<file path="src/rtl/encoder_gate_dec.sv">
// encoder_gate_dec: 2-bit code to one-hot a/b/c line decoder with hold/gap pulse shaping.
// Optional event counter output ev_cnt enabled by macro ENCODER_GATE_DEC_EVCNT_EN.
module encoder_gate_dec #(
  parameter int HOLD_CYCLES = 4,
  parameter int GAP_CYCLES  = 1
) (
  input  logic       clk,
  input  logic       rst_n,
  input  logic [1:0] code,
  input  logic       in_valid,
  output logic       in_ready,
  output logic       a,
  output logic       b,
  output logic       c,
`ifdef ENCODER_GATE_DEC_EVCNT_EN
  output logic [7:0] ev_cnt,
`endif
  output logic       busy
);

  typedef enum logic [1:0] {
    IDLE = 2'd0,
    HOLD = 2'd1,
    GAP  = 2'd2
  } state_e;

  // out-of-range parameters are clamped into the 8-bit counter range
  localparam logic [7:0] HOLD_LD =
    (HOLD_CYCLES < 1)   ? 8'd1   :
    (HOLD_CYCLES > 255) ? 8'd255 : 8'(HOLD_CYCLES);
  localparam logic [7:0] GAP_LD =
    (GAP_CYCLES < 0)   ? 8'd0   :
    (GAP_CYCLES > 255) ? 8'd255 : 8'(GAP_CYCLES);
  localparam bit HAS_GAP = (GAP_LD != 8'd0);

  state_e     state_q, state_d;
  logic [7:0] cnt_q, cnt_d;
  logic [2:0] line_q, line_d;
  logic       busy_q, busy_d;
  logic [2:0] dec_line;
  logic       accept;
  logic       last;

  assign in_ready = (state_q == IDLE);
  assign accept   = in_valid && in_ready;
  assign last     = (cnt_q <= 8'd1);

  assign a    = line_q[2];
  assign b    = line_q[1];
  assign c    = line_q[0];
  assign busy = busy_q;

  // map the encoded value onto its one-hot output line
  always_comb begin
    dec_line = 3'b000;
    unique case (1'b1)
      (code == 2'b11): dec_line = 3'b100;
      (code == 2'b10): dec_line = 3'b010;
      (code == 2'b01): dec_line = 3'b001;
      default:         dec_line = 3'b000;
    endcase
  end

  // next-state, down-counter and registered line values
  always_comb begin
    state_d = state_q;
    cnt_d   = cnt_q;
    line_d  = line_q;
    busy_d  = busy_q;
    unique case (state_q)
      IDLE: begin
        if (accept && (code != 2'b00)) begin
          state_d = HOLD;
          cnt_d   = HOLD_LD;
          line_d  = dec_line;
          busy_d  = 1'b1;
        end
      end
      HOLD: begin
        if (last) begin
          line_d = 3'b000;
          if (HAS_GAP) begin
            state_d = GAP;
            cnt_d   = GAP_LD;
            busy_d  = 1'b1;
          end else begin
            state_d = IDLE;
            cnt_d   = 8'd0;
            busy_d  = 1'b0;
          end
        end else begin
          cnt_d = cnt_q - 8'd1;
        end
      end
      GAP: begin
        line_d = 3'b000;
        if (last) begin
          state_d = IDLE;
          cnt_d   = 8'd0;
          busy_d  = 1'b0;
        end else begin
          cnt_d = cnt_q - 8'd1;
        end
      end
      default: begin
        state_d = IDLE;
        cnt_d   = 8'd0;
        line_d  = 3'b000;
        busy_d  = 1'b0;
      end
    endcase
  end

  // FSM state, counter and output registers
  always_ff @(posedge clk or negedge rst_n) begin
    if (!rst_n) begin
      state_q <= IDLE;
      cnt_q   <= 8'd0;
      line_q  <= 3'b000;
      busy_q  <= 1'b0;
    end else begin
      state_q <= state_d;
      cnt_q   <= cnt_d;
      line_q  <= line_d;
      busy_q  <= busy_d;
    end
  end

`ifdef ENCODER_GATE_DEC_EVCNT_EN
  logic [7:0] ev_q, ev_d;

  assign ev_cnt = ev_q;

  // saturating count of accepted non-zero codes
  always_comb begin
    ev_d = ev_q;
    if (accept && (code != 2'b00) && (ev_q != 8'hFF)) begin
      ev_d = ev_q + 8'd1;
    end
  end

  // event counter register
  always_ff @(posedge clk or negedge rst_n) begin
    if (!rst_n) begin
      ev_q <= 8'd0;
    end else begin
      ev_q <= ev_d;
    end
  end
`endif

`ifndef SYNTHESIS
  // decoded lines stay mutually exclusive
  a_onehot: assert property (
    @(posedge clk) disable iff (!rst_n) $onehot0(line_q));

  // the counter is never empty while the FSM is active
  a_no_wrap: assert property (
    @(posedge clk) disable iff (!rst_n)
    (state_q != IDLE) |-> (cnt_q != 8'd0));

  // lines are only driven while holding
  a_line_hold: assert property (
    @(posedge clk) disable iff (!rst_n)
    (line_q != 3'b000) |-> (state_q == HOLD));
`endif

endmodule

</file>
<file path="config.mk">
export PLATFORM = asap7
export DESIGN_NAME = encoder_gate_dec
export DESIGN_NICKNAME = d
export VERILOG_FILES = /design/src/rtl/encoder_gate_dec.sv
export SDC_FILE = /design/constraint.sdc
export NUM_CORES = 1
export LEC_CHECK = 0
export BUFFER_PORTS_ARGS = -buffer_cell BUFx2_ASAP7_75t_R
export CAP_MARGIN = 20
export CORE_MARGIN = 2
export CORE_UTILIZATION = 51
export CORNER = TC
export DETAILED_ROUTE_END_ITERATION = 10
export GPL_TIMING_DRIVEN = 0
export PLACE_DENSITY = 0.74
export SYNTH_ARGS = -nofsm -noshare
export SYNTH_HDL_FRONTEND = slang
export SYNTH_SLANG_ARGS = --single-unit
</file>
<file path="constraint.sdc">
# times in ps, capacitances in fF
create_clock -name clk -period 195 [get_ports clk]
set_input_delay 39 -clock clk [delete_from_list [all_inputs] [get_ports clk]]
set_output_delay 39 -clock clk [all_outputs]
set_load 5 [all_outputs]
</file>
# [Word level (Yosys, flattened, before mapping)]
# Cells that the tools add are included.
[classes] add_sub_neg=1 reduce_logical=6 mux=16 n_eq_ne=8 n_lt_le_gt_ge=1
[op_table] cell="$mux 8" n=3
[op_table] cell="$pmux 8 s3" n=1
[op_table] cell="$pmux 3 s3" n=1
[op_table] cell="$le 8x1->1 const B" n=1
[op_table] cell="$sub 8x1->8 const B" n=1
[op_table] cell="$eq 2x2->1 const B" n=3
[op_table] cell="$mux 2" n=3
[op_table] cell="$mux 3" n=2
[op_table] cell="$pmux 2 s3" n=1
[op_table] cell="$pmux 3 s2" n=1
[op_table] cell="$eq 2x1->1 const B" n=2
[op_table] cell="$ne 2x2->1 const B" n=2
[op_table] cell="$mux 1" n=3
[op_table] cell="$pmux 1 s3" n=1
[op_table] cell="$reduce_and 3->1" n=1
[op_table] cell="$logic_and 1x1->1" n=2
[op_table] cell="$logic_not 2->1" n=1
[op_table] cell="$ne 2x1->1 const B" n=1
[op_table] cell="$reduce_and 2->1" n=1
[op_table] cell="$reduce_bool 2->1" n=1
[totals] inputBits=5 elab_cells=36 ff_bits=14 output_inout_bits=5

# [Depth between registers and ports, before layout]
# Gate-level depths: netlist of the first run.
[logic_depth] word_depth=5 depth_mapped=5 ltp_nobuf=4

# [Worst setup path before layout of the first run]
# Ideal clock, no wire load.
[synth_timing] path_kind="register -> register" from="register cnt_q[1]" to="register cnt_q[5]" n_path_buf=0 required_ps=176.3 synth_period_minus_slack_ps=205.9 path_stages_with_launch=5 arrival_time_ps=187.2 path_slack_ps=-10.9 cell_sequence="DFFASRHQNx1 AND3x1 OA211x2 XNOR2x2 AND2x2"
[synth_via] elab_chain_cells=3
[synth_rtl] element="start, declared" line="37" source="logic [7:0] cnt_q, cnt_d;"
[synth_rtl] element="start signal, assigned" line="123" source="cnt_q <= cnt_d;"
[synth_rtl] element="$sub 8x1->8 or $le 8x1->1 (tied branches)" line="92, 102, 46"
[synth_rtl] element="$mux 8, on equally long branches" line="97, 80"
[synth_rtl] element="$pmux 8 s3 *" line="70" source="unique case (state_q)"
# Every way passes the cells marked *; elsewhere a longest branch is shown, timed or not.
# A chain may end at the register's enable or synchronous reset.

# [Worst setup path after layout of the first run]
[layout_timing] from="register state_q[0]" to="register cnt_q[5]"
[layout_via] elab_chain_cells=4
[layout_rtl] element="start, declared" line="36" source="state_e state_q, state_d;"
[layout_rtl] element="start signal, assigned" line="122" source="state_q <= state_d;"
[layout_rtl] element="$logic_not 2->1" line="44, 70"
[layout_rtl] element="$logic_and 1x1->1" line="45" source="assign accept = in_valid && in_ready;"
[layout_rtl] element="$logic_and 1x1->1" line="72" source="if (accept && (code != 2'b00)) begin"
[layout_rtl] element="$ne 2x1->1 (no line)"
# Several ways; a longest one is shown, not always the timed one.

==> results of run 1 <==
cells in the final DEF, fill, tap and decap left out:
master and count:
AND2x2 4, AND2x4 2, AND3x1 2, AND3x2 1, AND4x2 1, AND5x1 3
AO21x1 6, AO21x2 1, AO221x1 1, AO22x1 2, AO32x1 1, AOI211x1 1
AOI21x1 1, BUFx2 12, BUFx3 9, BUFx6f 6, DFFASRHQNx1 14, INVx1 8
INVx2 1, INVx3 1, NAND2x2 2, NOR2x1 2, NOR2x2 1, OA211x2 4
OA21x2 6, OAI21x1 1, OR2x2 2, OR3x1 1, TIEHIx1 14, XNOR2x1 1
XNOR2x2 2, XOR2x2 1
final cells by class:
| cell class | instances | area [um^2] |
|---|---|---|
| Multi-Input combinational cell | 49 | 5.555 |
| Sequential cell | 14 | 5.307 |
| Fill cell | 89 | 4.636 |
| Timing Repair Buffer | 21 | 1.939 |
| Tap cell | 32 | 0.9331 |
| Tie cell | 14 | 0.6124 |
| Inverter | 10 | 0.4811 |
| Buffer | 3 | 0.3791 |
| Clock buffer | 3 | 0.2187 |
how the worst max path moves through the flow:
stage | startpoint | endpoint | cells past startpoint
2_1_floorplan | cnt_q[1] | cnt_q[5] | 4
3_3_place_gp | cnt_q[1] | cnt_q[5] | 4
3_5_place_dp | cnt_q[1] | cnt_q[5] | 4
4_1_cts | state_q[0] | cnt_q[5] | 6
5_1_grt | state_q[0] | in_ready | 4
6_report | state_q[0] | cnt_q[5] | 6
layer usage:
| metal | share of wire | wire [um] | global-route usage | up-vias |
|---|---|---|---|---|
| M5 | 0.020 | 4 | 0.01230 | 0 |
| M2 | 0.42 | 84 | 0.07450 | 447 |
| M6 | 0 | 0 | 0 | 0 |
| M7 | 0 | 0 | 0 | - |
| M4 | 0.070 | 14 | 0.01215 | 5 |
| M1 | - | - | - | 325 |
| M3 | 0.49 | 97 | 0.06155 | 34 |
sequential cells by signal, summed over array words and instances, names as in the netlist:
register / cells
cnt_q: 8
line_q: 3
state_q: 2
busy: 1
worst max-delay path, delay by kind of cell, from the launching register on:
family | cells | cell delay [ps]
buf+inv | 2 | 41
simple gates | 2 | 29
xor+xnor | 1 | 31
compound gates | 1 | 36
flops | 1 | 61
power by group through the flow:
stage	Combinational (uW)	Sequential (uW)	Clock (uW)
after floorplan	261	144	0
after CTS	349	143	41.9
after detailed placement	296	147	0
after global placement	294	147	0
final	377	142	41.4
after global routing	392	144	46.0
cells by family (layout without fill, tap and decap cells):
family          after synthesis  after routing  share of synthesized area
compound gates               24             24                     0.2300
simple gates                 21             21                     0.1804
xor+xnor                      4              4                    0.05718
flops                        14             14                     0.4625
other cells                   1             14                   0.003812
buf+inv                      13             37                    0.06607
per-stage QoR:
step / utilization / hold slack, ps / cells
after floorplan: - / 17.84 / 90
after global placement: 0.6795 / 46.58 / 131
after detailed placement: 0.6795 / 46.97 / 131
after CTS: 0.7435 / 12.32 / 142
after global routing: 0.7689 / 11.43 / 146
final: 0.7689 / 11.35 / 146
what timing repair did:
| item | in CTS | in global routing |
|---|---|---|
| endpoints found under the setup margin | 12 | 12 |
| pin swaps | 7 | 8 |
| hold endpoints to repair | 14 | 0 |
| setup buffers | 7 | 4 |
| gates resized for setup | 10 | 4 |
| hold buffers | 1 | 0 |
==> metrics.md, run 1 <==
| Metric | Value |
|---|---|
| Worst path cell trace | `BUFx6f > NAND2x2 > BUFx6f > OA211x2 > XNOR2x2 > AND2x2` |
| Nets | `121` |
| NetSw | `217.9 uW` |
| Critical path fanouts, max | `5` |
| Post-Route Setup TNS | `-137.0 ps` |
| PD cells | `36,320 nW/um^2` |
| Sequential fraction of the synthesis area | `0.4625` |
| Crit-path max cell delay | `61 ps` |
| Failing checks | `setup timing` |
| Critical path class | `register to register` |
| Clock Skew | `3.437 ps` |
| Final setup violation count | `13` |
| Drt pass-1 iters | `2` |
| Worst slack at placement | `-17.02 ps` |
| Largest net degree at the start of global routing | `15` |
| Final ANT Viol Nets | `0` |
| Crit-path slowest cell | `DFFASRHQNx1` |
| Crit path top cell by count | `BUFx6f` |
| Top post-synthesis cells by area | `DFFASRHQNx1, OA21x2, AND2x2` |
| Total power | `560.3 uW` |
| Worst r2r path cells | `6` |
| Seq pwr share | `0.253` |
| Final worst-path cycle share | `1.098` |
| Core ar. | `20.06 um^2` |
| Max Root-Sink Buffers | `2` |
| Ys flop type | `DFFASRHQNx1` |
| Total track usage | `0.03287` |
| Async S/R FF share, synth | `1.000` |
| RSZ-0062 raised after global routing | `true` |
| Most frequent cell after synthesis | `DFFASRHQNx1` |
| Chip Width | `8.743 um` |
| Post-Synthesis Cell Area | `11.47 um^2` |
| Dominant cell type by area after synthesis | `DFFASRHQNx1` |
| Crit path DAT | `240 ps` |
| First DRT Iteration DRCs | `1` |
| GPL Wtd Cong | `0.4948` |
| First-pass GRT wire length | `323 um` |
| Area of placed instances | `13.63 um^2` |
| Port Buffer Count | `9` |
| CTS H-tree depth | `1` |
| Pint | `342.4 uW` |
| Top-Level Pins | `10` |
| Die Height | `8.743 um` |
| Cells after Synth | `77` |
| Switching share of power | `0.3888` |
| CTS tree | `built` |
| Area growth syn-to-layout | `34.44%` |
| Vias in the first global route | `726` |
| Ratio of cells with drive above 1 in the final layout | `0.4912` |
| Status | `finished, violations left` |
| Row cnt | `16` |
| RR Endpoint | `cnt_q[5]` |
| Max rail drop VDD | `10.86 mV` |
| Static leakage | `0.01130 uW` |
| FF-to-FF Start | `state_q[0]` |
| Min Tclk post-route | `214.1 ps` |
| Hpwl dp | `142.6 um` |
| Total clock sinks | `14` |
| Grt ovf | `0` |
| Final-report hold violation count | `0` |
| Cts bufs inserted | `3` |
| # diodes | `0` |
| DR WL/cell | `1.370 um` |
| Worst Hold Class | `input port to asynchronous set/reset pin` |
| Max Clk Rate | `4671 MHz` |
| Later-pin clock latency in the skew report | `42 ps` |
| Vias per cell | `5.555` |
| Final WL | `200 um` |
| Root buffer cell | `BUFx2` |
| Worst-margin pin slew | `59.45 ps` |
| Post-synthesis cell type count | `28` |
| R2R Setup Slk | `-19 ps` |
| Relative slew slack | `0.8142` |
| Flops & latches, synth | `14` |
| Fin. max-slew vios | `0` |
| Endpoint type of the worst setup path | `register` |
| Synth top area share | `0.4625` |
| Post-layout instance area | `15.43 um^2` |
| DRC | `0` |
| Die area | `76.44 um^2` |
| Max-cap viol count | `0` |
| Vias post-DR | `811` |
| Required @ worst endpoint | `221 ps` |
| Gate power share | `0.673` |
| Clock group share of total power | `0.074` |
| Yosys Warn Count | `1` |
| Syn Area/Cell | `0.1490 um^2` |
| Fin worst setup slack | `-19.08 ps` |
| Starting density of the core | `0.5719` |
| Clock Pin Slew Worst Setup and Hold Paths | `25 ps` |
| Synth top cells by count | `DFFASRHQNx1, INVx1, AND2x2, AO21x1, OA21x2` |
| Startpoint types | `register` |
Note: power is estimated with default switching activity, not from simulation.
==> inputs of run 2 (changes only) <==
==> constraint.sdc (replaced) <==
# times in ps, capacitances in fF
create_clock -name clk -period 195 [get_ports clk]
set_input_delay 9.75 -clock clk [delete_from_list [all_inputs] [get_ports clk]]
set_output_delay 9.75 -clock clk [all_outputs]
set_load 5 [all_outputs]
==> run 2 against run 1 <==
Against the previous run: global-route usage is 0.10 points lower; worst hold slack got worse by 2.4 ps; critical path type unchanged; combinational power shrank 13%; cell count shrank 2.1%; clock skew fell by 0.39 ps; the flow still finishes with violations (setup timing); critical endpoint unchanged.
==> metrics.md, run 2 (synthesis results as in run 1) <==
| Metric | Value |
|---|---|
| Status | `finished, violations left` |
| Failing checks | `setup timing` |
| CTS H-tree depth | `1` |
| Switching share of power | `0.3980` |
| Vias post-DR | `784` |
| Max-cap viol count | `0` |
| Die Height | `8.743 um` |
| RR Endpoint | `cnt_q[5]` |
| Fin. max-slew vios | `0` |
| M3 wire len | `98 um` |
| First-pass GRT wire length | `309 um` |
| Endpoint type of the worst setup path | `register` |
| Crit-path max cell delay | `72 ps` |
| Area of the multi-input gates | `5.380 um^2` |
| FF-to-FF Start | `cnt_q[2]` |
| Drt pass-1 iters | `2` |
| Top-Level Pins | `10` |
| Total track usage | `0.03187` |
| Critical path class | `register to register` |
| Worst path cell trace | `AND3x1 > OA211x2 > XNOR2x2 > AND2x2` |
| Total clock sinks | `14` |
| PD cells | `34,690 nW/um^2` |
| Fin util | `0.7326` |
| Biggest regs | `cnt_q x8, line_q x3, state_q x2` |
| First DRT Iteration DRCs | `8` |
| Port Buffer Count | `9` |
| Final WL | `196 um` |
| Most frequent cells in the layout | `DFFASRHQNx1, TIEHIx1, BUFx2, INVx1, BUFx3` |
| Later-pin clock latency in the skew report | `42 ps` |
| Final setup violation count | `10` |
| Root buffer cell | `BUFx2` |
| Post-layout instance area | `14.70 um^2` |
| M4 WL post-DR | `12 um` |
| Final worst-path cycle share | `1.077` |
| Largest net degree at the start of global routing | `15` |
| # diodes | `0` |
| Largest Register | `cnt_q` |
| Area of placed instances | `13.63 um^2` |
| Startpoint types | `register` |
| Worst Hold Class | `input port to register` |
| Worst-margin pin slew | `58.81 ps` |
| Clock group share of total power | `0.082` |
| Max Root-Sink Buffers | `2` |
| Ratio of cells with drive above 1 in the final layout | `0.4595` |
| Chip Width | `8.743 um` |
| Final ANT Viol Nets | `0` |
| Placed instance count | `131` |
| Die area | `76.44 um^2` |
| Timing startpoint of the critical path | `cnt_q[2]` |
| Max FFs per register | `8` |
| Max Clk Rate | `4760 MHz` |
| Wire length on M2 | `82 um` |
| Hpwl dp | `142.6 um` |
| Crit-path slowest cell | `DFFASRHQNx1` |
| Relative slew slack | `0.8162` |
| Starting density of the core | `0.5719` |
| Clock Skew | `3.047 ps` |
| Total power | `509.9 uW` |
| Fin cells | `143` |
| RSZ-0062 raised after global routing | `true` |
| Post-Route Setup TNS | `-58.67 ps` |
| Worst r2r path cells | `4` |
| Min Tclk post-route | `210.1 ps` |
| Row cnt | `16` |
| R2R Setup Slk | `-15 ps` |
| Static leakage | `0.01005 uW` |
| GPL Wtd Cong | `0.4948` |
| NetSw | `202.9 uW` |
| DRC | `0` |
| Final-report hold violation count | `0` |
| DR WL/cell | `1.371 um` |
| Fin worst setup slack | `-15.07 ps` |
| Critical path fanouts, max | `4` |
| CTS tree | `built` |
| Vias in the first global route | `725` |
| Area growth syn-to-layout | `28.09%` |
| Seq pwr share | `0.278` |
| Grt ovf | `0` |
| Vias per cell | `5.483` |
| Nets | `118` |
| Critical path endpoint | `cnt_q[5]` |
| Cts bufs inserted | `3` |
| Fill count | `98` |
| Max rail drop VDD | `10.78 mV` |
| Seq. cell area | `5.307 um^2` |
| Core ar. | `20.06 um^2` |
| Pint | `306.9 uW` |
| Gate power share | `0.641` |
| Clock Pin Slew Worst Setup and Hold Paths | `25 ps` |
| Crit path DAT | `238 ps` |
| Required @ worst endpoint | `223 ps` |
[run 2: cell count changes in the layout (fill, tap and decap cells not counted), moves of 2 or more]
cell,before,now
AND2x2,4,6
BUFx2,12,14
BUFx6f,6,2
AND2x4,2,0
[run 2: power by group through the flow]
| stage | combinational (uW) | clock, uW | sequential (uW) |
|---|---|---|---|
| floorplan | 261 | 0 | 144 |
| global placement | 294 | 0 | 147 |
| detailed placement | 296 | 0 | 147 |
| CTS | 314 | 41.9 | 143 |
| global route | 340 | 46.0 | 144 |
| finish | 327 | 41.6 | 142 |
[run 2: final cells by class]
type | instances | area share
plain buffers | 3 | 0.02579
clock buffers | 3 | 0.01488
inverters | 10 | 0.03075
multi-input cells | 49 | 0.3661
flip-flops and latches | 14 | 0.3611
well taps | 32 | 0.06349
tie cells | 14 | 0.04167
repair buffers | 18 | 0.09623
[run 2: how the worst min path moves through the flow]
stage	start	end	depth (start not counted)
6_report	code[1]	line_q[2]	3
2_1_floorplan	rst_n	busy	0
4_1_cts	code[1]	line_q[2]	3
3_3_place_gp	rst_n	cnt_q[5]	1
3_5_place_dp	rst_n	cnt_q[4]	1
5_1_grt	code[1]	line_q[1]	3
[run 2: per-layer routing]
layer / vias up / track usage / share of wire
M7: - / 0 / 0
M6: 0 / 0 / 0
M5: 0 / 0.01123 / 0.015
M4: 5 / 0.01162 / 0.061
M3: 29 / 0.06315 / 0.50
M2: 431 / 0.06895 / 0.42
M1: 319 / - / -
[run 2: timing repair]
item / in CTS / in global routing
setup buffers: 3 / 3
endpoints found under the hold margin: 14 / 0
pin swaps: 2 / 2
resized for setup: 2 / 2
endpoints found under the setup margin: 12 / 12
hold buffers: 3 / 0
[run 2: worst max-delay path, delay by kind of cell, from the launching register on]
family | cells | cell delay, ps
flops | 1 | 72
simple gates | 2 | 48
compound gates | 1 | 44
xor+xnor | 1 | 31
[run 2: per-stage QoR]
stage / worst slack (ps) / hold slack (ps)
after floorplan: -10.89 / -11.41
after global placement: -15.57 / 17.33
after detailed placement: -17.02 / 17.72
after CTS: -15.98 / 7.938
after global routing: -18.17 / 5.430
final: -15.07 / 8.972
==> inputs of run 3 (changes only) <==
--- a/config.mk
+++ b/config.mk
@@ -12,7 +12,7 @@
 export CORNER = TC
 export DETAILED_ROUTE_END_ITERATION = 10
 export GPL_TIMING_DRIVEN = 0
-export PLACE_DENSITY = 0.74
+export PLACE_DENSITY = 0.77
 export SYNTH_ARGS = -nofsm -noshare
 export SYNTH_HDL_FRONTEND = slang
 export SYNTH_SLANG_ARGS = --single-unit
==> constraint.sdc (replaced) <==
# times in ps, capacitances in fF
create_clock -name clk -period 195 [get_ports clk]
set_input_delay 29.25 -clock clk [delete_from_list [all_inputs] [get_ports clk]]
set_output_delay 29.25 -clock clk [all_outputs]
set_load 5 [all_outputs]
==> run 3 against run 2 <==
Against the previous run: the run still ends with setup timing unresolved; die area stayed put; utilization up 2.9 points; register-to-register slack worse by 3 ps; global-route usage increased by 0.072 points; combinational power rose by 12%; clock skew down 0.47 ps; first-iteration DRC count increased by 100%; flip-flop and latch count unchanged; cell count increased by 2.1%; setup slack lost 3.2 ps; routed wire length grew 4.1%; critical endpoint is now cnt_q[1]; highest routed layer unchanged.
==> metrics.md, run 3 (synthesis results as in run 1) <==
| Metric | Value |
|---|---|
| Final setup violation count | `12` |
| Worst Hold Class | `input port to asynchronous set/reset pin` |
| Max FFs per register | `8` |
| DRC | `0` |
| Grt M3 use | `0.06235` |
| NetSw | `216.9 uW` |
| Crit path DAT | `239 ps` |
| Most frequent cells in the layout | `DFFASRHQNx1, TIEHIx1, BUFx2, BUFx3, INVx1` |
| Chip Width | `8.743 um` |
| Post-Route Setup TNS | `-154.7 ps` |
| CTS H-tree depth | `1` |
| Final worst-path cycle share | `1.094` |
| Gate power share | `0.667` |
| Seq pwr share | `0.257` |
| Worst slack at placement | `-18.45 ps` |
| Critical path fanouts, max | `7` |
| Row cnt | `16` |
| CTS tree | `built` |
| Clock Skew | `2.577 ps` |
| Final ANT Viol Nets | `0` |
| Fin worst setup slack | `-18.31 ps` |
| Max-cap viol count | `0` |
| # diodes | `0` |
| Vias post-DR | `831` |
| Worst-margin pin slew | `59.17 ps` |
| Endpoint type of the worst setup path | `register` |
| Cts bufs inserted | `3` |
| Relative slew slack | `0.8151` |
| Grt ovf | `0` |
| Post-layout instance area | `15.28 um^2` |
| Area of placed instances | `13.63 um^2` |
| Status | `finished, violations left` |
| Wire length on M2 | `83 um` |
| M3 wire len | `99 um` |
| Total clock sinks | `14` |
| Hpwl dp | `143.9 um` |
| GR Util M4 | `0.01109` |
| Top-Level Pins | `10` |
| GR peak layer | `M2` |
| Starting density of the core | `0.5719` |
| Fin. max-slew vios | `0` |
| Startpoint types | `register` |
| First-pass GRT wire length | `327 um` |
| Clock group share of total power | `0.076` |
| Min Tclk post-route | `213.3 ps` |
| Final WL | `204 um` |
| RSZ-0062 raised after global routing | `true` |
| Required @ worst endpoint | `221 ps` |
| M2 usage | `0.07024` |
| Largest net degree at the start of global routing | `15` |
| Die Height | `8.743 um` |
| Area growth syn-to-layout | `33.17%` |
| Biggest regs | `cnt_q x8, line_q x3, state_q x2` |
| Later-pin clock latency in the skew report | `42 ps` |
| Total track usage | `0.03259` |
| Critical path class | `register to register` |
| Nets | `121` |
| Vias in the first global route | `754` |
| Ratio of cells with drive above 1 in the final layout | `0.4825` |
| GPL Wtd Cong | `0.4844` |
| Pint | `333.9 uW` |
| Clock Pin Slew Worst Setup and Hold Paths | `24 ps` |
| M4 WL post-DR | `15 um` |
| Die area | `76.44 um^2` |
| DR WL/cell | `1.397 um` |
| Vias per cell | `5.692` |
| Final-report hold violation count | `0` |
| Worst r2r path cells | `5` |
| Static leakage | `0.01105 uW` |
| Max rail drop VDD | `11.51 mV` |
| Max Clk Rate | `4688 MHz` |
| Max Root-Sink Buffers | `2` |
| Port Buffer Count | `9` |
| Root buffer cell | `BUFx2` |
| Drt pass-1 iters | `2` |
| Core ar. | `20.06 um^2` |
| Switching share of power | `0.3938` |
| Largest Register | `cnt_q` |
| First DRT Iteration DRCs | `16` |
| Fill count | `85` |
| PD cells | `36,050 nW/um^2` |
| Failing checks | `setup timing` |
[run 3: cell types whose count changed in the layout (fill, tap and decap cells not counted)]
cell,change
NAND2x1,-1
BUFx6f,+3
AND3x2,-1
BUFx2,-2
AND2x2,-1
AND2x4,+1
BUFx3,+2
INVx2,+1
NAND2x2,+1
AND3x1,+1
INVx1,-1
[run 3: through the flow]
step / total power, uW / utilization / hold WS [ps] / cells
2_1_floorplan: 405.6 / - / 8.087 / 90
3_3_place_gp: 439.8 / 0.6795 / 36.80 / 131
3_5_place_dp: 443.3 / 0.6795 / 37.03 / 131
4_1_cts: 516.3 / 0.7304 / 2.820 / 141
5_1_grt: 568.6 / 0.7616 / 1.644 / 146
6_report: 550.8 / 0.7616 / 1.554 / 146
[run 3: power by group through the flow]
stage | Clock (uW) | Combinational [uW] | Sequential [uW]
2_1_floorplan | 0 | 261 | 144
3_3_place_gp | 0 | 293 | 147
3_5_place_dp | 0 | 296 | 148
4_1_cts | 41.3 | 333 | 142
5_1_grt | 45.1 | 380 | 143
6_report | 42.0 | 367 | 141
[run 3: critical path, cell delays in order, from the launching register on]
cell and delay [ps]:
DFFASRHQNx1 60, BUFx3 25, BUFx6f 20, XOR2x2 34, AO21x2 29, AND3x1 28
[run 3: final timing paths]
path / startpoint / to / slack, ps
max in group asynchronous: rst_n / busy / 175
min in group clk: code[1] / line_q[1] / 27
worst max-delay path: state_q[0] / cnt_q[1] / -18
worst min register to register: line_q[2] / line_q[2] / 67
worst min-delay path: rst_n / cnt_q[5] / 2
worst max register to register: state_q[0] / cnt_q[1] / -18
[run 3: final cells by class]
cell class	instances	area (um^2)	share of cell area
repair buffers	21	1.939	0.1269
tie cells	14	0.6124	0.04008
inverters	10	0.4666	0.03053
multi-input cells	49	5.482	0.3588
flip-flops and latches	14	5.307	0.3473
well taps	32	0.9331	0.06107
plain buffers	3	0.3208	0.02099
clock buffers	3	0.2187	0.01431
[run 3: per-layer routing]
metal | vias up | part of all wire
M7 | - | 0
M6 | 0 | 0
M5 | 0 | 0.025
M4 | 7 | 0.074
M3 | 37 | 0.49
M2 | 461 | 0.41
M1 | 326 | -
[run 3: repair_timing]
action                     4_1_cts  5_1_grt
pin swaps                        5        6
hold endpoints to repair        14        0
setup buffers                    6        5
setup endpoints to repair       12       12
resized for setup                4        5
hold buffers                     1        0
